## src/rtl/alu_subunit_router.sv

```systemverilog
// Request router and round-robin response merger for one ALU block.
// Steers requests to sub-units by unit index and merges responses into one buffered commit stream.
module alu_subunit_router #(
  parameter int NUM_UNITS    = 2,
  parameter int UNIT_BITS    = (NUM_UNITS > 1) ? $clog2(NUM_UNITS) : 1,
  parameter int NUM_WARPS    = 4,
  parameter int NW_BITS      = (NUM_WARPS > 1) ? $clog2(NUM_WARPS) : 1,
  parameter int REQ_DATAW    = 64,
  parameter int RSP_DATAW    = 64,
  parameter int MAX_INFLIGHT = 4
) (
  input  logic                           clk,
  input  logic                           reset,
  input  logic                           req_valid,
  output logic                           req_ready,
  input  logic [UNIT_BITS-1:0]           req_unit,
  input  logic [NW_BITS-1:0]             req_wid,
  input  logic [REQ_DATAW-1:0]           req_data,
  output logic [NUM_UNITS-1:0]           unit_valid,
  input  logic [NUM_UNITS-1:0]           unit_ready,
  output logic [REQ_DATAW-1:0]           unit_data,
  input  logic [NUM_UNITS-1:0]           ursp_valid,
  output logic [NUM_UNITS-1:0]           ursp_ready,
  input  logic [NUM_UNITS*NW_BITS-1:0]   ursp_wid,
  input  logic [NUM_UNITS*RSP_DATAW-1:0] ursp_data,
  output logic                           rsp_valid,
  input  logic                           rsp_ready,
  output logic [NW_BITS-1:0]             rsp_wid,
  output logic [RSP_DATAW-1:0]           rsp_data,
  input  logic                           drain_req,
  output logic                           idle,
  output logic                           bad_unit
);

  localparam int CW = $clog2(MAX_INFLIGHT + 1);
  localparam logic [UNIT_BITS:0] UNIT_LIMIT = (UNIT_BITS + 1)'(NUM_UNITS);
  localparam logic [CW-1:0]      CNT_MAX    = CW'(MAX_INFLIGHT);

  logic [CW-1:0]          cnt [NUM_WARPS];
  logic [CW-1:0]          req_cnt;
  logic                   in_range, sel_ready, stall, req_hs;
  logic [NUM_WARPS-1:0]   inc_w, dec_w;
  logic                   cnt_zero, rsp_cnt_nz, out_hs;

  logic [UNIT_BITS-1:0]   ptr, grant;
  logic                   found, can_accept, in_hs;
  logic [NW_BITS-1:0]     in_wid;
  logic [RSP_DATAW-1:0]   in_data;

  logic                   skid_valid;
  logic [NW_BITS-1:0]     skid_wid;
  logic [RSP_DATAW-1:0]   skid_data;

  assign unit_data  = req_data;
  assign out_hs     = rsp_valid && rsp_ready;
  assign can_accept = !skid_valid;

  // Request side: stall, routing and per-warp increment/decrement strobes.
  always_comb begin
    req_cnt   = '0;
    sel_ready = 1'b0;
    for (int unsigned w = 0; w < NUM_WARPS; w++)
      if (NW_BITS'(w) == req_wid) req_cnt = cnt[w];
    for (int unsigned k = 0; k < NUM_UNITS; k++)
      if (UNIT_BITS'(k) == req_unit) sel_ready = unit_ready[k];
    in_range  = {1'b0, req_unit} < UNIT_LIMIT;
    stall     = drain_req || (req_cnt == CNT_MAX);
    req_ready = !stall && (in_range ? sel_ready : 1'b1);
    for (int unsigned k = 0; k < NUM_UNITS; k++)
      unit_valid[k] = req_valid && !stall && (UNIT_BITS'(k) == req_unit);
    req_hs = req_valid && req_ready;

    cnt_zero   = 1'b1;
    rsp_cnt_nz = 1'b0;
    inc_w      = '0;
    dec_w      = '0;
    for (int unsigned w = 0; w < NUM_WARPS; w++) begin
      if (cnt[w] != '0) cnt_zero = 1'b0;
      if (NW_BITS'(w) == rsp_wid && cnt[w] != '0) rsp_cnt_nz = 1'b1;
      inc_w[w] = req_hs && in_range && (NW_BITS'(w) == req_wid);
      dec_w[w] = out_hs && (NW_BITS'(w) == rsp_wid);
    end
  end

  // Round-robin: first pass searches units at or above the pointer, second pass wraps around.
  always_comb begin
    found = 1'b0;
    grant = '0;
    for (int unsigned k = 0; k < NUM_UNITS; k++)
      if (!found && ursp_valid[k] && UNIT_BITS'(k) >= ptr) begin
        found = 1'b1;
        grant = UNIT_BITS'(k);
      end
    for (int unsigned k = 0; k < NUM_UNITS; k++)
      if (!found && ursp_valid[k]) begin
        found = 1'b1;
        grant = UNIT_BITS'(k);
      end

    in_wid     = '0;
    in_data    = '0;
    ursp_ready = '0;
    for (int unsigned k = 0; k < NUM_UNITS; k++)
      if (UNIT_BITS'(k) == grant) begin
        in_wid        = ursp_wid[k*NW_BITS +: NW_BITS];
        in_data       = ursp_data[k*RSP_DATAW +: RSP_DATAW];
        ursp_ready[k] = found && can_accept;
      end
    in_hs = found && can_accept;
  end

  always_ff @(posedge clk) begin
    if (reset) begin
      rsp_valid  <= 1'b0;
      rsp_wid    <= '0;
      rsp_data   <= '0;
      skid_valid <= 1'b0;
      skid_wid   <= '0;
      skid_data  <= '0;
      ptr        <= '0;
      bad_unit   <= 1'b0;
      idle       <= 1'b1;
      for (int unsigned w = 0; w < NUM_WARPS; w++) cnt[w] <= '0;
    end else begin
      bad_unit <= req_hs && !in_range;
      idle     <= cnt_zero && !rsp_valid && !skid_valid;

      if (in_hs)
        ptr <= (grant == UNIT_BITS'(NUM_UNITS - 1)) ? '0 : grant + 1'b1;

      // Skid entry only fills while the output register is stalled; it refills the output first.
      if (!rsp_valid || rsp_ready) begin
        if (skid_valid) begin
          rsp_valid  <= 1'b1;
          rsp_wid    <= skid_wid;
          rsp_data   <= skid_data;
          skid_valid <= 1'b0;
        end else begin
          rsp_valid <= in_hs;
          if (in_hs) begin
            rsp_wid  <= in_wid;
            rsp_data <= in_data;
          end
        end
      end else if (in_hs) begin
        skid_valid <= 1'b1;
        skid_wid   <= in_wid;
        skid_data  <= in_data;
      end

      for (int unsigned w = 0; w < NUM_WARPS; w++) begin
        if (inc_w[w] && !dec_w[w])
          cnt[w] <= cnt[w] + 1'b1;
        else if (dec_w[w] && !inc_w[w] && cnt[w] != '0)
          cnt[w] <= cnt[w] - 1'b1;
      end
    end
  end

  // A commit for a warp with nothing in flight is a protocol error.
  underflow_chk: assert property (@(posedge clk) disable iff (reset) out_hs |-> rsp_cnt_nz);

endmodule

```

## config.mk

```make
export PLATFORM = asap7
export DESIGN_NAME = alu_subunit_router
export DESIGN_NICKNAME = d
export VERILOG_FILES = /design/src/rtl/alu_subunit_router.sv
export SDC_FILE = /design/constraint.sdc
export NUM_CORES = 1
export LEC_CHECK = 0
export ABC_AREA = 1
export CAP_MARGIN = 20
export CORE_UTILIZATION = 35
export CORNER = BC
export CTS_CLUSTER_DIAMETER = 20
export DETAILED_ROUTE_END_ITERATION = 10
export DONT_BUFFER_PORTS = 1
export HOLD_SLACK_MARGIN = 15.0
export PLACE_DENSITY = 0.56
export SLEW_MARGIN = 20
export SYNTH_ARGS = -nofsm -noshare
export SYNTH_HDL_FRONTEND = slang
export SYNTH_SLANG_ARGS = --single-unit
```

## constraint.sdc

```tcl
# times in ps, capacitances in fF
create_clock -name clk -period 323 [get_ports clk]
set_clock_uncertainty 15 [all_clocks]
set_input_delay 64.6 -clock clk [delete_from_list [all_inputs] [get_ports clk]]
set_output_delay 64.6 -clock clk [all_outputs]
set_load 2 [all_outputs]
```

## asap7_excerpts/config.mk

```make
# Excerpt of asap7/config.mk
# The design's config.mk overrides what is set with ?=.
export DONT_USE_CELLS          = *x1p*_ASAP7* *xp*_ASAP7*
export DONT_USE_CELLS          += SDF* ICG*
export PLACE_DENSITY ?= 0.60
export MIN_ROUTING_LAYER       ?= M2
export MIN_CLK_ROUTING_LAYER   ?= M4
export MAX_ROUTING_LAYER       ?= M7
```

## asap7_excerpts/tech.lef

```lef
# Excerpt of asap7/lef/asap7_tech_1x_201209.lef
LAYER M1
  TYPE ROUTING ;
  DIRECTION VERTICAL ;
  PITCH 0.036 ;
  WIDTH 0.018 ;
END M1
LAYER M2
  TYPE ROUTING ;
  DIRECTION HORIZONTAL ;
  WIDTH 0.018 ;
  PITCH 0.045 0.036 ;
END M2
LAYER M3
  TYPE ROUTING ;
  DIRECTION VERTICAL ;
  PITCH 0.036 ;
  WIDTH 0.018 ;
END M3
LAYER M4
  TYPE ROUTING ;
  DIRECTION HORIZONTAL ;
  PITCH 0.048 ;
  WIDTH 0.024 ;
END M4
LAYER M5
  TYPE ROUTING ;
  DIRECTION VERTICAL ;
  PITCH 0.048 ;
  WIDTH 0.024 ;
END M5
LAYER M6
  TYPE ROUTING ;
  DIRECTION HORIZONTAL ;
  PITCH 0.064 ;
  WIDTH 0.032 ;
END M6
LAYER M7
  TYPE ROUTING ;
  DIRECTION VERTICAL ;
  PITCH 0.064 ;
  WIDTH 0.032 ;
  TYPE ROUTING ;
  DIRECTION VERTICAL ;
END M7
# Excerpt of asap7/lef/asap7sc7p5t_28_R_1x_220121a.lef
SITE asap7sc7p5t
  CLASS CORE ;
  SIZE 0.054 BY 0.270 ;
END asap7sc7p5t
```

## asap7_excerpts/setRC.tcl

```tcl
# Excerpt of asap7/setRC.tcl
# Resistance in kohm and capacitance in fF, per um of wire. Final timing uses extracted values instead.
set_layer_rc -layer M2 -resistance 4.62311E-02 -capacitance 1.84542E-01
set_layer_rc -layer M3 -resistance 3.63251E-02 -capacitance 1.53955E-01
set_layer_rc -layer M4 -resistance 2.03083E-02 -capacitance 1.89434E-01
set_layer_rc -layer M5 -resistance 1.93005E-02 -capacitance 1.71593E-01
set_layer_rc -layer M6 -resistance 1.18619E-02 -capacitance 1.76146E-01
set_layer_rc -layer M7 -resistance 1.25311E-02 -capacitance 1.47030E-01
set_wire_rc -signal -resistance 3.23151E-02 -capacitance 1.73323E-01
set_wire_rc -clock -resistance 5.13971E-02 -capacitance 1.44549E-01
```

## asap7_excerpts/cells.lib

```liberty
/* An excerpt, not the whole library; the values are those that the flow read. It holds, for a
   selection of cell families, the type with the most instances after synthesis of run 1. It also
   covers part of the worst setup path after layout of run 1. Delay tables are given for some arcs
   of that path. The other tables are samples, cut to their first index points. All files have the
   units and conditions of the first. Other cells, attributes and tables are omitted. */
/* asap7/lib/NLDM/asap7sc7p5t_INVBUF_RVT_FF_nldm_220122.lib.gz */
library (asap7sc7p5t_INVBUF_RVT_FF_nldm_211120) {
  delay_model : table_lookup;
  capacitive_load_unit (1,ff);
  leakage_power_unit : "1pW";
  time_unit : "1ps";
  voltage_unit : "1V";
  input_threshold_pct_fall : 50;
  input_threshold_pct_rise : 50;
  nom_temperature : 0;
  nom_voltage : 0.77;
  output_threshold_pct_fall : 50;
  output_threshold_pct_rise : 50;
  slew_lower_threshold_pct_fall : 10;
  slew_lower_threshold_pct_rise : 10;
  slew_upper_threshold_pct_fall : 90;
  slew_upper_threshold_pct_rise : 90;
  operating_conditions (PVT_0P77V_0C) {
    process : 1;
    temperature : 0;
    voltage : 0.77;
  }
  cell (BUFx2_ASAP7_75t_R) {
    area : 0.0729;
    leakage_power () {
      value : 86.9786;
    }
    pin (Y) {
      direction : output;
      function : "A";
      max_capacitance : 92.16;
    }
    pin (A) {
      direction : input;
      capacitance : 0.577042;
      rise_capacitance : 0.577042;
      fall_capacitance : 0.576706;
    }
  }
  cell (INVx1_ASAP7_75t_R) {
    area : 0.04374;
    leakage_power () {
      value : 32.6162;
    }
    pin (Y) {
      direction : output;
      function : "!A";
      max_capacitance : 46.08;
    }
    pin (A) {
      direction : input;
      capacitance : 0.683716;
      rise_capacitance : 0.683678;
      fall_capacitance : 0.683716;
    }
  }
}
/* asap7/lib/NLDM/asap7sc7p5t_SIMPLE_RVT_FF_nldm_211120.lib.gz */
library (asap7sc7p5t_SIMPLE_RVT_FF_nldm_250407) {
  lu_table_template (delay_template_7x7) {
    variable_1 : input_net_transition;
    variable_2 : total_output_net_capacitance;
  }
  cell (AND3x1_ASAP7_75t_R) {
    area : 0.08748;
    cell_leakage_power : 64.4823;
    leakage_power () {
      value : 64.4823;
    }
    pin (Y) {
      direction : output;
      function : "(A * B * C)";
      max_capacitance : 46.08;
    }
    pin (A) {
      direction : input;
      capacitance : 0.653322;
      rise_capacitance : 0.652422;
      fall_capacitance : 0.653322;
    }
    pin (B) {
      direction : input;
      capacitance : 0.612447;
      rise_capacitance : 0.612447;
      fall_capacitance : 0.601276;
    }
    pin (C) {
      direction : input;
      capacitance : 0.645417;
      rise_capacitance : 0.645417;
      fall_capacitance : 0.633478;
    }
  }
  cell (NAND2x1_ASAP7_75t_R) {
    area : 0.08748;
    cell_leakage_power : 73.0228;
    leakage_power () {
      value : 73.0228;
    }
    pin (Y) {
      direction : output;
      function : "(!A) + (!B)";
      max_capacitance : 46.08;
    }
    pin (A) {
      direction : input;
      capacitance : 1.07898;
      rise_capacitance : 1.07898;
      fall_capacitance : 1.04531;
    }
    pin (B) {
      direction : input;
      capacitance : 1.08055;
      rise_capacitance : 1.07894;
      fall_capacitance : 1.08055;
    }
  }
  cell (NAND2x2_ASAP7_75t_R) {
    area : 0.1458;
    pin (Y) {
      direction : output;
      function : "(!A) + (!B)";
      max_capacitance : 92.16;
      timing () {
        related_pin : "A";
        timing_sense : negative_unate;
        timing_type : combinational;
        cell_rise (delay_template_7x7) {
          index_1 ("5, 10, 20, 40, 80, 160, 320");
          index_2 ("1.44, 2.88, 5.76, 11.52, 23.04, 46.08, 92.16");
          values ( \
            "7.70223, 9.71987, 13.6363, 21.3366, 36.6264, 67.135, 128.084", \
            "9.34862, 11.3785, 15.3199, 23.0438, 38.3531, 68.8662, 129.848", \
            "12.2252, 14.6549, 18.7669, 26.515, 41.8539, 72.3806, 133.367", \
            "16.3774, 19.5022, 24.8643, 33.517, 48.88, 79.4439, 140.475", \
            "22.4811, 26.5498, 33.5988, 44.9362, 62.9085, 93.5507, 154.657", \
            "31.7285, 37.1278, 46.3945, 61.2255, 84.9883, 121.485, 183.076", \
            "46.8582, 53.7978, 65.5195, 85.1937, 116.415, 164.683, 238.864" \
          );
        }
      }
    }
    pin (A) {
      direction : input;
      capacitance : 2.09909;
      rise_capacitance : 2.09909;
      fall_capacitance : 2.03619;
    }
    pin (B) {
      direction : input;
      capacitance : 2.22176;
      rise_capacitance : 2.21795;
      fall_capacitance : 2.22176;
    }
  }
}
/* asap7/lib/NLDM/asap7sc7p5t_SEQ_RVT_FF_nldm_220123.lib */
library (asap7sc7p5t_SEQ_RVT_FF_nldm_220123) {
  lu_table_template (delay_template_7x7) {
    variable_1 : input_net_transition;
    variable_2 : total_output_net_capacitance;
  }
  power_lut_template (passive_power_template_7x1) {
    variable_1 : input_transition_time;
  }
  cell (DFFHQNx1_ASAP7_75t_R) {
    area : 0.2916;
    leakage_power () {
      value : 150.698;
    }
    pin (QN) {
      direction : output;
      function : "IQN";
      max_capacitance : 46.08;
      timing () {
        related_pin : "CLK";
        timing_sense : non_unate;
        timing_type : rising_edge;
        cell_fall (delay_template_7x7) {
          index_1 ("5, 10, 20, 40, 80, 160, 320");
          index_2 ("0.72, 1.44, 2.88, 5.76, 11.52, 23.04, 46.08");
          values ( \
            "32.221, 35.789, 41.5655, 50.4255, 65.2031, 92.4605, 145.878", \
            "33.746, 37.3171, 43.095, 51.954, 66.7169, 93.9906, 147.409", \
            "36.461, 40.0331, 45.8049, 54.6668, 69.46, 96.7046, 150.123", \
            "40.3932, 43.9543, 49.7248, 58.5865, 73.3693, 100.627, 154.045", \
            "45.564, 49.1282, 54.8955, 63.7651, 78.5317, 105.809, 159.231", \
            "52.3004, 55.8437, 61.6145, 70.4879, 85.2735, 112.537, 165.966", \
            "60.604, 64.1543, 69.9242, 78.7897, 93.5819, 120.861, 174.31" \
          );
        }
      }
    }
    pin (CLK) {
      direction : input;
      capacitance : 0.52201;
      rise_capacitance : 0.517449;
      fall_capacitance : 0.52201;
      internal_power () {
        when : "(!D * !QN)";
        fall_power (passive_power_template_7x1) {
          index_1 ("5, 10");
          values ( \
            "0.729938, 0.724046" \
          );
        }
      }
    }
    pin (D) {
      direction : input;
      capacitance : 0.62135;
      rise_capacitance : 0.62135;
      fall_capacitance : 0.619256;
    }
    ff (IQN,IQNN) {
      clocked_on : "CLK";
      next_state : "!D";
    }
  }
}
```

Word-level counts from Yosys, hierarchy flattened
Memories as Yosys holds them, arrays and structs flattened.
Cells that the tools add are included.

operators by class
  add/sub/neg operators = 9
  $lt $le $gt $ge = 1
  equality and inequality tests = 7
  muxes and demuxes = 64
  bitwise operators = 10
  reduce and logical (&&, ||, !) cells = 59

operators with widths
  operator             number
  $mux 64              3
  $mux 1               46
  $mux 3               12
  $logic_and 1x1->1    33
  $logic_not 1->1      14
  $add 3x1->3 const B  4
  $reduce_bool 3->1    4
  $sub 3x1->3 const B  4
  $eq 2x2->1 const A   4
  $or 1x1->1           8
  $mux 2               3
  $eq 1x2->1 const A   2
  $logic_not 2->1      2
  $reduce_and 2->1     2
  $eq 3x3->1 const B   1
  $logic_or 1x1->1     2
  $not 1->1            2
  $reduce_bool 2->1    1
  $reduce_or 2->1      1
  $add 1x1->1 const B  1
  $ge 1x1->1 const A   1

storage, ports and cells
  bits in registers = 136
  bits in writable memories = 12
  input bits = 208
  output and inout bits = 138
  word-level logic and storage cells = 159
  memories = 1

memory list
  memory  words  bits a word  rd ports  clocked after memory_dff  write ports  line  text
  cnt     4      3            4         0                         4            39    logic [CW-1:0] cnt [NUM_WARPS];

Depth between registers and ports, before layout
Gate-level depths: netlist of run 1.

  depth in word-level cells = 19
  depth in mapped cells = 12

Worst setup path before layout of run 1
Ideal clock, no wire load.

  kind = input port to flip-flop
  start point = input port req_wid[1]
  end point = memory cnt[0][9] (netlist name)
  library setup time = 15.4 ps
  data arrival time = 225.7 ps
  required time = 292.6 ps
  path slack = 66.9 ps
  stages on the path = 11
  buffers on the path = 1
  cell sequence = BUFx12f -> INVx8 -> NOR2x2 -> NAND2x2 -> NAND3x1 -> OAI21x1 -> NOR3x2 -> AOI21x1 -> NOR2x2 -> AND2x4 -> NOR2x2

RTL lines
  item                line  text
  start: declaration  17    input logic [NW_BITS-1:0] req_wid,
  end: declaration    39

Worst setup path in the final report of run 1
  start point = register ptr
  end point = output port ursp_ready[1]

on the way
  word-level cells in the longest chain between the ends = 14
  elaborated cells between the ends (all ways) = 17
  those cells by class = order compare (1); mux (8); reduce/logical (8)

ends and longest elaborated chain
  item                      line  text
  start: declaration        45    logic [UNIT_BITS-1:0] ptr, grant;
  start signal: assignment  129   ptr <= (grant == UNIT_BITS'(NUM_UNITS - 1)) ? '0 : grant + 1'b1;
  $ge 1x1->1 (*)            90    if (!found && ursp_valid[k] && UNIT_BITS'(k) >= ptr) begin
  $logic_and 1x1->1 (*)     90
  $mux 1 (*)                90
  $logic_not 1->1           90
  $logic_and 1x1->1         90
  $mux 1                    90
  $logic_not 1->1           95    if (!found && ursp_valid[k]) begin
  $logic_and 1x1->1         95
  $mux 1                    95
  $logic_not 1->1           95
  $logic_and 1x1->1         95
  $mux 1                    95
  $logic_and 1x1->1         107   ursp_ready[k] = found && can_accept;
  $mux 1 (*)                104   if (UNIT_BITS'(k) == grant) begin
  end: declaration          23    output logic [NUM_UNITS-1:0] ursp_ready,

Mark *: on every way between the ends. The rest lies on a longest branch, timed or not.

Cells and area after synthesis of run 1, for the excerpt's cell types
instances and area
  library cell                   number  area (um2)
  NAND2x1                        153     13.384
  DFFHQNx1                       148     43.157
  BUFx2                          145     10.570
  INVx1                          98      4.287
  AND3x1                         75      6.561
  NAND2x2                        4       0.583
  types not in the excerpt (23)  383     47.895
  total                          1006    126.438

Worst setup path after layout of run 1, arc by arc
With extracted wires. A load is pins plus wire; the timer also models wire resistance, so a delay can differ from the table's value at that load.

launch
  kind = flip-flop to output port
  launch clock arrival = 64.6 ps

arcs
  library cell  timing arc  transitions   wire delay to the input (ps)  slew at the input (ps)  load capacitance (fF)  cell delay (ps)  output arrival (ps)
  DFFHQNx1      CLK to QN   rise to fall  0.0                           12.9                    3.37                   45.2             109.9
  NAND2x2       A to Y      fall to rise  0.4                           27.8                    1.31                   13.6             123.8
  BUFx3         A to Y      rise to rise  0.1                           13.8                    56.16                  43.2             167.1
  AND3x4        A to Y      rise to rise  41.2                          175.8                   2.33                   38.9             247.2

end of the path
  data arrival time = 247.5 ps
  required time = 243.4 ps
  path slack = -4.1 ps

==> summary.md, run 1 <==
| Metric | Value |
|---|---|
| Cts bufs inserted | 17 |
| Slew @ Worst Pin | 190 ps |
| Area share of fa/ha/maj cells after synthesis | 0 |
| Kind of critical path | flip-flop to output pin |
| Synth warnings | 1 |
| Main combinational cell family by area after synthesis | compound AO/OA/AOI/OAI gates |
| Hold path start | ursp_data[125] |
| CTS Root Cell | BUFx4 |
| Worst slack at placement | 68.0 ps |
| Routed length on M3 | 1.32 mm |
| Critical path endpoint category | output pin |
| Yosys cell types | 29 |
| Initial core utilization | 0.353 |
| GP Congestion | 0.540 |
| Highest Clock Rate | 3060 MHz |
| Count of pins over their slew limit | 0 |
| Avg Inst Size Synth | 0.126 um2 |
| Via Count | 8864 |
| Final Hold Fails | 0 |
| Grt total ovfl | 0 |
| Die area | 441 um2 |
| M4 WL | 275 um |
| Fin crit share | 1.01 |
| Post-Syn Instances | 1006 |
| Clock Latency Late Sink | 65 ps |
| Simple-gate share of the synthesized area | 0.237 |
| Global Route Usage Sum | 0.0791 |
| 1st-pass router iterations | 4 |
| Commonest cells after routing, fill and taps aside | NAND2x1, DFFHQNx1, BUFx2 |
| Post-synthesis xor/xnor area fraction | 0.00254 |
| Worst R2R Setup Slack | 36 ps |
| Synthesized area | 126 um2 |
| Antenna diodes | 0 |
| Row count | 70 |
| Largest net degree at the start of global routing | 75 |
| CTS tree | built |
| Startpoint class of the critical path | flip-flop |
| Max FO, Critical Path | 67 |
| RR Endpoint | skid_data[15] |
| H-tree levels | 4 |
| Final Util | 0.391 |
| Maximum root-to-sink buffer count | 2 |
| Failing checks | setup timing |
| Finished Cell Area | 140 um2 |
| Post-place instance area | 122 um2 |
| Share of cells above drive strength 1 | 0.344 |
| Register area share after synthesis | 0.341 |
| # IOs | 346 |
| DRC Markers | 0 |
| Vias per std cell | 7.42 |
| Wirelength per Cell | 2.43 um |
| Vias in the first global route | 8507 |
| First-pass GRT wire length | 4.40 mm |
| Final min period | 327 ps |
| Post-synthesis compound-gate area fraction | 0.295 |
| Peak VDD IR | 5170 uV |
| Leak | 80.4 nW |
| Outcome | complete, but fails checks |
| M2 Wirelength | 1.14 mm |
| Chip height | 21.0 um |
| Hold Path Stages | 4 |
| Worst Setup SP | ptr |
| Hold Crit Class | input pin to flip-flop |
| Max-cap viol count | 0 |
| Input/output buffers | 0 |
| Clock-pin slew on the worst setup and hold paths | 15 ps |
| R2r worst-path depth | 6 |
| Final Non-Filler Cells | 1195 |
| Number of placed instances, taps included | 1012 |
| Total core area | 358 um2 |
| # setup viols final | 1 |
| Die X | 21.0 um |
| Slew headroom | 0.406 |
| Final wirelength | 2.90 mm |
| Most common cell after layout, fill and taps aside | NAND2x1 |
| R2r startpoint | skid_valid |
| Worst Path Required | 243 ps |
| Final HPWL DP | 1.87 mm |
| Drt first-iter violations | 187 |
| Area grow syn2layout | 10.7% |
| Fin worst setup slack | -4.14 ps |
| Arrival @ worst endpoint | 248 ps |
| Seq cells post-synth | 148 |
| Hold EP | rsp_data[61] |
| Clock Sinks | 148 |
| Post-DRT Antenna Nets | 0 |
| Syn Nets | 1214 |
| Nets | 1250 |
| Power Dens Cells | 14800 nW/um2 |
## cell usage after synthesis
library cell | instances | area [um2]
AND2x2 | 6 | 0.525
AND2x4 | 1 | 0.146
AND3x1 | 75 | 6.56
AND4x1 | 2 | 0.204
AND5x1 | 1 | 0.117
AO21x1 | 68 | 5.95
AOI21x1 | 12 | 1.40
AOI221x1 | 66 | 13.5
AOI22x1 | 1 | 0.146
BUFx12f | 2 | 0.525
BUFx2 | 145 | 10.6
DFFHQNx1 | 148 | 43.2
INVx1 | 98 | 4.29
INVx2 | 1 | 0.0583
INVx8 | 1 | 0.146
NAND2x1 | 153 | 13.4
NAND2x2 | 4 | 0.583
NAND3x1 | 12 | 1.92
NAND3x2 | 1 | 0.292
NOR2x1 | 41 | 3.59
NOR2x2 | 6 | 0.875
NOR3x1 | 6 | 0.962
NOR3x2 | 2 | 0.583
OA211x2 | 67 | 7.81
OA21x2 | 68 | 6.94
OAI21x1 | 14 | 1.63
OR5x1 | 2 | 0.233
TIELOx1 | 1 | 0.0437
XOR2x2 | 2 | 0.321
## power breakdown
part / switching (W) / leakage (nW) / total (W) / internal [W]
registers: 0.0000466 / 24.0 / 0.000821 / 0.000774
clock network: 0.000333 / 5.97 / 0.000818 / 0.000485
logic: 0.000227 / 50.4 / 0.000431 / 0.000204
## sequential cells by signal, summed over array words and instances, names as in the netlist
name        flops
rsp_data       64
skid_data      64
cnt            12
rsp_wid         2
skid_wid        2
idle            1
ptr             1
rsp_valid       1
skid_valid      1
## timing repair
action,4_1_cts,5_1_grt
hold endpoints to repair,145,4
hold buffers,144,4
endpoints found under the setup margin,0,1
setup buffers,0,2
## per-layer routing
| metal | vias to the layer above | part of all wire | GRT usage |
|---|---|---|---|
| M4 | 230 | 0.095 | 0.0332 |
| M3 | 480 | 0.46 | 0.152 |
| M2 | 4676 | 0.39 | 0.174 |
| M5 | 24 | 0.056 | 0.0270 |
| M7 | - | 0 | 0 |
| M1 | 3454 | - | - |
| M6 | 0 | 0.0014 | 0.00201 |
## how the worst max path moves through the flow
stage | end | slack (ps)
2_1_floorplan | cnt[0][9] | 67
3_3_place_gp | ursp_ready[1] | 69
3_5_place_dp | ursp_ready[1] | 68
4_1_cts | ursp_ready[1] | 8
5_1_grt | ursp_ready[1] | -14
6_report | ursp_ready[1] | -4
## through the flow
| stage | hold slack [ps] | total power (W) | TNS [ps] |
|---|---|---|---|
| after floorplan | 23.8 | 0.00121 | 0 |
| after global placement | 25.2 | 0.00121 | 0 |
| after detailed placement | 25.6 | 0.00121 | 0 |
| after CTS | 15.1 | 0.00208 | 0 |
| after global routing | 15.1 | 0.00213 | -14.0 |
| final | 16.3 | 0.00207 | -4.14 |
## logic make-up after synthesis
| group | count (synthesis) |
|---|---|
| buffers and inverters | 247 |
| flip-flops | 148 |
| AND/OR/NAND/NOR | 312 |
| other | 1 |
| AO/OA/AOI/OAI | 296 |
| XOR/XNOR | 2 |
## worst max-delay path: stages (launching register included)
cell and delay [ps]:
DFFHQNx1 45, NAND2x2 14, BUFx3 43, AND3x4 39
## cell type report
type / instances / area (um2)
inverters: 100 / 4.53
repair buffers: 164 / 13.3
fillers: 1693 / 218
clock inverters: 10 / 1.75
tie cells: 1 / 0.0437
well taps: 140 / 4.08
flip-flops and latches: 148 / 43.2
clock buffers: 22 / 5.15
multi-input cells: 610 / 67.9
Note: power is estimated with default switching activity, not from simulation.
==> inputs of run 2 (changes only) <==
--- a/config.mk
+++ b/config.mk
@@ -13,7 +13,6 @@
 export DETAILED_ROUTE_END_ITERATION = 10
 export DONT_BUFFER_PORTS = 1
 export HOLD_SLACK_MARGIN = 15.0
-export PLACE_DENSITY = 0.56
 export SLEW_MARGIN = 20
 export SYNTH_ARGS = -nofsm -noshare
 export SYNTH_HDL_FRONTEND = slang
==> run 2 against run 1 <==
Compared with the run above: the flow now finishes without violations; combinational power down 2%; sequential cell count unchanged; sequential share of layout area up 0.50 points; die area unchanged; critical endpoint unchanged; largest power group is now clock.
==> summary.md, run 2 (synthesis results as in run 1) <==
| Metric | Value |
|---|---|
| Max-cap viol count | 0 |
| Antenna diodes | 0 |
| Final Hold Fails | 0 |
| Most common cell after layout, fill and taps aside | NAND2x1 |
| Finished Cell Area | 138 um2 |
| Row count | 70 |
| Input/output buffers | 0 |
| Kind of critical path | flip-flop to output pin |
| Arrival @ worst endpoint | 228 ps |
| Critical path endpoint category | output pin |
| Slew @ Worst Pin | 162 ps |
| Nets | 1230 |
| CTS Root Cell | BUFx4 |
| Worst Setup SP | ptr |
| Worst slack at placement | 63.1 ps |
| Share of cells above drive strength 1 | 0.330 |
| Vias per std cell | 7.60 |
| # IOs | 346 |
| Wirelength per Cell | 2.44 um |
| Peak VDD IR | 4480 uV |
| Fin crit share | 0.953 |
| # fillers | 1652 |
| Die X | 21.0 um |
| Setup bufs post-CTS | 0 |
| Fin worst setup slack | 15.3 ps |
| Hold Crit Class | input pin to flip-flop |
| Startpoint class of the critical path | flip-flop |
| Power Dens Cells | 15100 nW/um2 |
| DRC Markers | 0 |
| Highest Clock Rate | 3250 MHz |
| Largest net degree at the start of global routing | 72 |
| Clock Latency Late Sink | 64 ps |
| Cts bufs inserted | 17 |
| Final wirelength | 2.87 mm |
| CTS tree | built |
| Total core area | 358 um2 |
| Area grow syn2layout | 8.96% |
| Initial core utilization | 0.353 |
| Max FO, Critical Path | 67 |
| Chip height | 21.0 um |
| Via Count | 8933 |
| Drt first-iter violations | 188 |
| Area taken by multi-input logic gates | 67.8 um2 |
| Final HPWL DP | 1.82 mm |
| Die area | 441 um2 |
| Clock Sinks | 148 |
| Post-place instance area | 121 um2 |
| FF+latch area | 43.2 um2 |
| Post-DRT Antenna Nets | 0 |
| Setup TNS Final | 0 ps |
| Leak | 78.0 nW |
| Commonest cells after routing, fill and taps aside | NAND2x1, DFFHQNx1, BUFx2 |
| Global Route Usage Sum | 0.0788 |
| Vias in the first global route | 8513 |
| Biggest regs | rsp_data: 64 flops, skid_data: 64 flops, cnt: 12 flops |
| H-tree levels | 4 |
| Grt total ovfl | 0 |
| 1st-pass router iterations | 5 |
| Final min period | 308 ps |
| Maximum root-to-sink buffer count | 2 |
| Clock-pin slew on the worst setup and hold paths | 14 ps |
| R2r startpoint | ptr |
| RSZ-0062 raised after global routing | false |
| First-pass GRT wire length | 4.40 mm |
| Count of pins over their slew limit | 0 |
| GP Congestion | 0.535 |
| Hold path start | ursp_data[108] |
| # setup viols final | 0 |
| Outcome | completed |
| Worst Path Required | 243 ps |
| Slew headroom | 0.494 |
## run 2: cell types whose count changed in the layout (fill, tap and decap cells not counted), moves of 2 or more
cell	previous run	this run
BUFx4f	0	2
INVx8	1	3
BUFx2	147	130
INVx6	5	3
## run 2: what timing repair did
action	in CTS	in global routing
hold endpoints to repair	139	9
endpoints found under the setup margin	0	1
hold buffers	122	9
## run 2: per-layer routing
layer / wire length (um) / GRT usage
M4: 270 / 0.0292
M7: 0 / 0
M3: 1310 / 0.153
M2: 1120 / 0.173
M6: 4 / 0.00201
M5: 164 / 0.0290
## run 2: report_power, final
group | leakage, nW | internal [W] | switching, W
combinational | 47.8 | 0.000196 | 0.000224
sequential | 24.0 | 0.000775 | 0.0000459
clock | 6.22 | 0.000510 | 0.000330
## run 2: final timing paths
path,to,slack (ps),cells past startpoint
max,ursp_ready[1],15,3
min,rsp_data[44],18,4
max reg2reg,rsp_data[5],77,7
min reg2reg,cnt[0][1],26,1
## run 2: per-stage QoR
step	cells	util	total power [W]	hold WS, ps
final	1175	0.385	0.00208	18.3
after global routing	1175	0.385	0.00214	15.1
after CTS	1166	0.383	0.00209	15.0
after detailed placement	1012	0.338	0.00121	25.7
after global placement	1012	0.338	0.00120	25.4
after floorplan	1006	-	0.00121	23.8
## run 2: area by class of cell
type | count | area share
Timing Repair Buffer | 144 | 0.0811
Tie cell | 1 | 0.000317
Clock buffer | 23 | 0.0397
Sequential cell | 148 | 0.313
Inverter | 100 | 0.0329
Multi-Input combinational cell | 610 | 0.492
Tap cell | 140 | 0.0296
Clock inverter | 9 | 0.0106
## run 2: critical path, stage by stage, from the launching register on
cell      delay (ps)
DFFHQNx1          46
NAND2x2           15
BUFx4f            39
AND3x1            37
==> inputs of run 3 (changes only) <==
==> constraint.sdc (replaced) <==
# times in ps, capacitances in fF
create_clock -name clk -period 323 [get_ports clk]
set_clock_uncertainty 15 [all_clocks]
set_input_delay 0 -clock clk [delete_from_list [all_inputs] [get_ports clk]]
set_output_delay 0 -clock clk [all_outputs]
set_load 2 [all_outputs]
==> run 3 against run 2 <==
Compared with the run above: the run now ends with hold timing unresolved; maximum frequency up 0.21%; register-to-register slack got worse by 61 ps; global-route usage is essentially flat; cell area is 17% higher; sequential share of layout area fell by 4.5 points; routed wire length grew 12%; utilization grew 6.5 points; critical path type is now flip-flop to flip-flop.
==> summary.md, run 3 (synthesis results as in run 1) <==
| Metric | Value |
|---|---|
| Hold Crit Class | input pin to flip-flop |
| Global Route Usage Sum | 0.0790 |
| Largest net degree at the start of global routing | 76 |
| Hold WS | -34.5 ps |
| Slew @ Worst Pin | 201 ps |
| M4 WL | 307 um |
| Clock Latency Late Sink | 64 ps |
| Cts bufs inserted | 17 |
| CP bufs+invs | 8 |
| Fin crit share | 0.951 |
| Area grow syn2layout | 27.4% |
| # IOs | 346 |
| Antenna diodes | 0 |
| Worst Path Required | 362 ps |
| Vias per std cell | 6.98 |
| Final Hold Fails | 153 |
| Initial core utilization | 0.353 |
| DRC Markers | 0 |
| Clock-pin slew on the worst setup and hold paths | 13 ps |
| Leak | 93.8 nW |
| Area taken by multi-input logic gates | 67.8 um2 |
| Final min period | 307 ps |
| Nets | 1568 |
| CTS Root Cell | BUFx4 |
| M2 Wirelength | 1.15 mm |
| Post-place instance area | 121 um2 |
| Biggest regs | rsp_data: 64 flops, skid_data: 64 flops, cnt: 12 flops |
| Biggest cell delay along the critical path | 51 ps |
| Share of cells above drive strength 1 | 0.495 |
| Setup TNS Final | 0 ps |
| Finished Cell Area | 161 um2 |
| H-tree levels | 4 |
| Uppermost layer routed | M6 |
| Die area | 441 um2 |
| Max-cap viol count | 0 |
| Grt total ovfl | 0 |
| Highest Clock Rate | 3260 MHz |
| Worst path slowest cell | DFFHQNx1 |
| Startpoint class of the critical path | flip-flop |
| Kind of critical path | flip-flop to flip-flop |
| Failing checks | hold timing |
| First-pass GRT wire length | 4.44 mm |
| Die X | 21.0 um |
| Most common cell after layout, fill and taps aside | BUFx2 |
| Chip height | 21.0 um |
| # setup viols final | 0 |
| Routed length on M3 | 1.58 mm |
| Max FO, Critical Path | 5 |
| FF+latch area | 43.2 um2 |
| Maximum root-to-sink buffer count | 2 |
| Vias in the first global route | 8937 |
| Outcome | complete, but fails checks |
| Critical path endpoint category | flip-flop |
| CTS tree | built |
| Commonest cells after routing, fill and taps aside | BUFx2, NAND2x1, DFFHQNx1 |
| 1st-pass router iterations | 5 |
| Drt first-iter violations | 240 |
| Count of pins over their slew limit | 0 |
| Crit path cell chain | AND2x2 -> AOI21x1 -> BUFx2 -> INVx1 -> AOI21x1 -> NAND3x2 -> BUFx2 -> BUFx2 -> OAI21x1 -> BUFx2 -> NAND2x1 -> BUFx2 -> OAI21x1 -> BUFx2 -> OAI21x1 -> BUFx2 |
| CP most frequent cell | BUFx2 |
| Input/output buffers | 0 |
| Row count | 70 |
| Delay-heaviest family, CP | buffers and inverters |
| GP Congestion | 0.540 |
| Arrival @ worst endpoint | 346 ps |
| Setup bufs post-CTS | 0 |
| Wirelength per Cell | 2.12 um |
| Peak VDD IR | 4580 uV |
| Slew headroom | 0.373 |
| Post-CTS Hold Buffers | 213 |
| Total core area | 358 um2 |
| Via Count | 10600 |
| Final wirelength | 3.21 mm |
| # fillers | 1661 |
| Clock Sinks | 148 |
| Final HPWL DP | 1.80 mm |
| Post-DRT Antenna Nets | 0 |
| RSZ-0062 raised after global routing | false |
| Power Dens Cells | 13000 nW/um2 |
-- run 3: changes by cell type in the layout (fill, tap and decap cells not counted), sizes merged --
cell  delta
BUF    +335
INV      +3
-- run 3: cell type report --
class                   count  share of cell area
clock inverters            12             0.00950
tie cells                   1            0.000271
repair buffers            482               0.222
flip-flops and latches    148               0.268
clock buffers              20              0.0255
well taps                 140              0.0253
inverters                 100              0.0281
multi-input cells         610               0.421
-- run 3: metal layers --
layer	GRT usage	up-vias
M1	-	4090
M2	0.172	5601
M3	0.154	600
M4	0.0298	252
M5	0.0304	20
M6	0.00201	0
M7	0	-
-- run 3: report_power, final --
| part | internal, W | switching (W) |
|---|---|---|
| clock network | 0.000384 | 0.000320 |
| logic | 0.000297 | 0.000265 |
| registers | 0.000775 | 0.0000466 |
-- run 3: per-stage QoR --
step                      std cells  hold WS (ps)  worst slack, ps  utilization  power (W)
after floorplan                1006         -2.81             93.3            -    0.00121
after global placement         1012         -15.0             83.0        0.338    0.00120
after detailed placement       1012         -15.0             80.2        0.338    0.00120
after global routing           1513         -38.3             5.36        0.450    0.00215
after CTS                      1257         -61.1             56.6        0.398    0.00200
final                          1513         -34.5             16.0        0.450    0.00209
-- run 3: final timing paths --
check        cells after the start  slack (ps)          start      endpoint
max reg2reg                     16          16      cnt[0][9]     cnt[0][7]
max                             16          16      cnt[0][9]     cnt[0][7]
min reg2reg                      1          30      cnt[0][6]     cnt[0][6]
min                              4         -34  ursp_data[72]  skid_data[8]
-- run 3: worst register-to-register path, delay by kind of cell, from the launching register on --
family	cells	stage delay, ps
simple gates	3	48
compound gates	5	47
flops	1	51
buf+inv	8	136
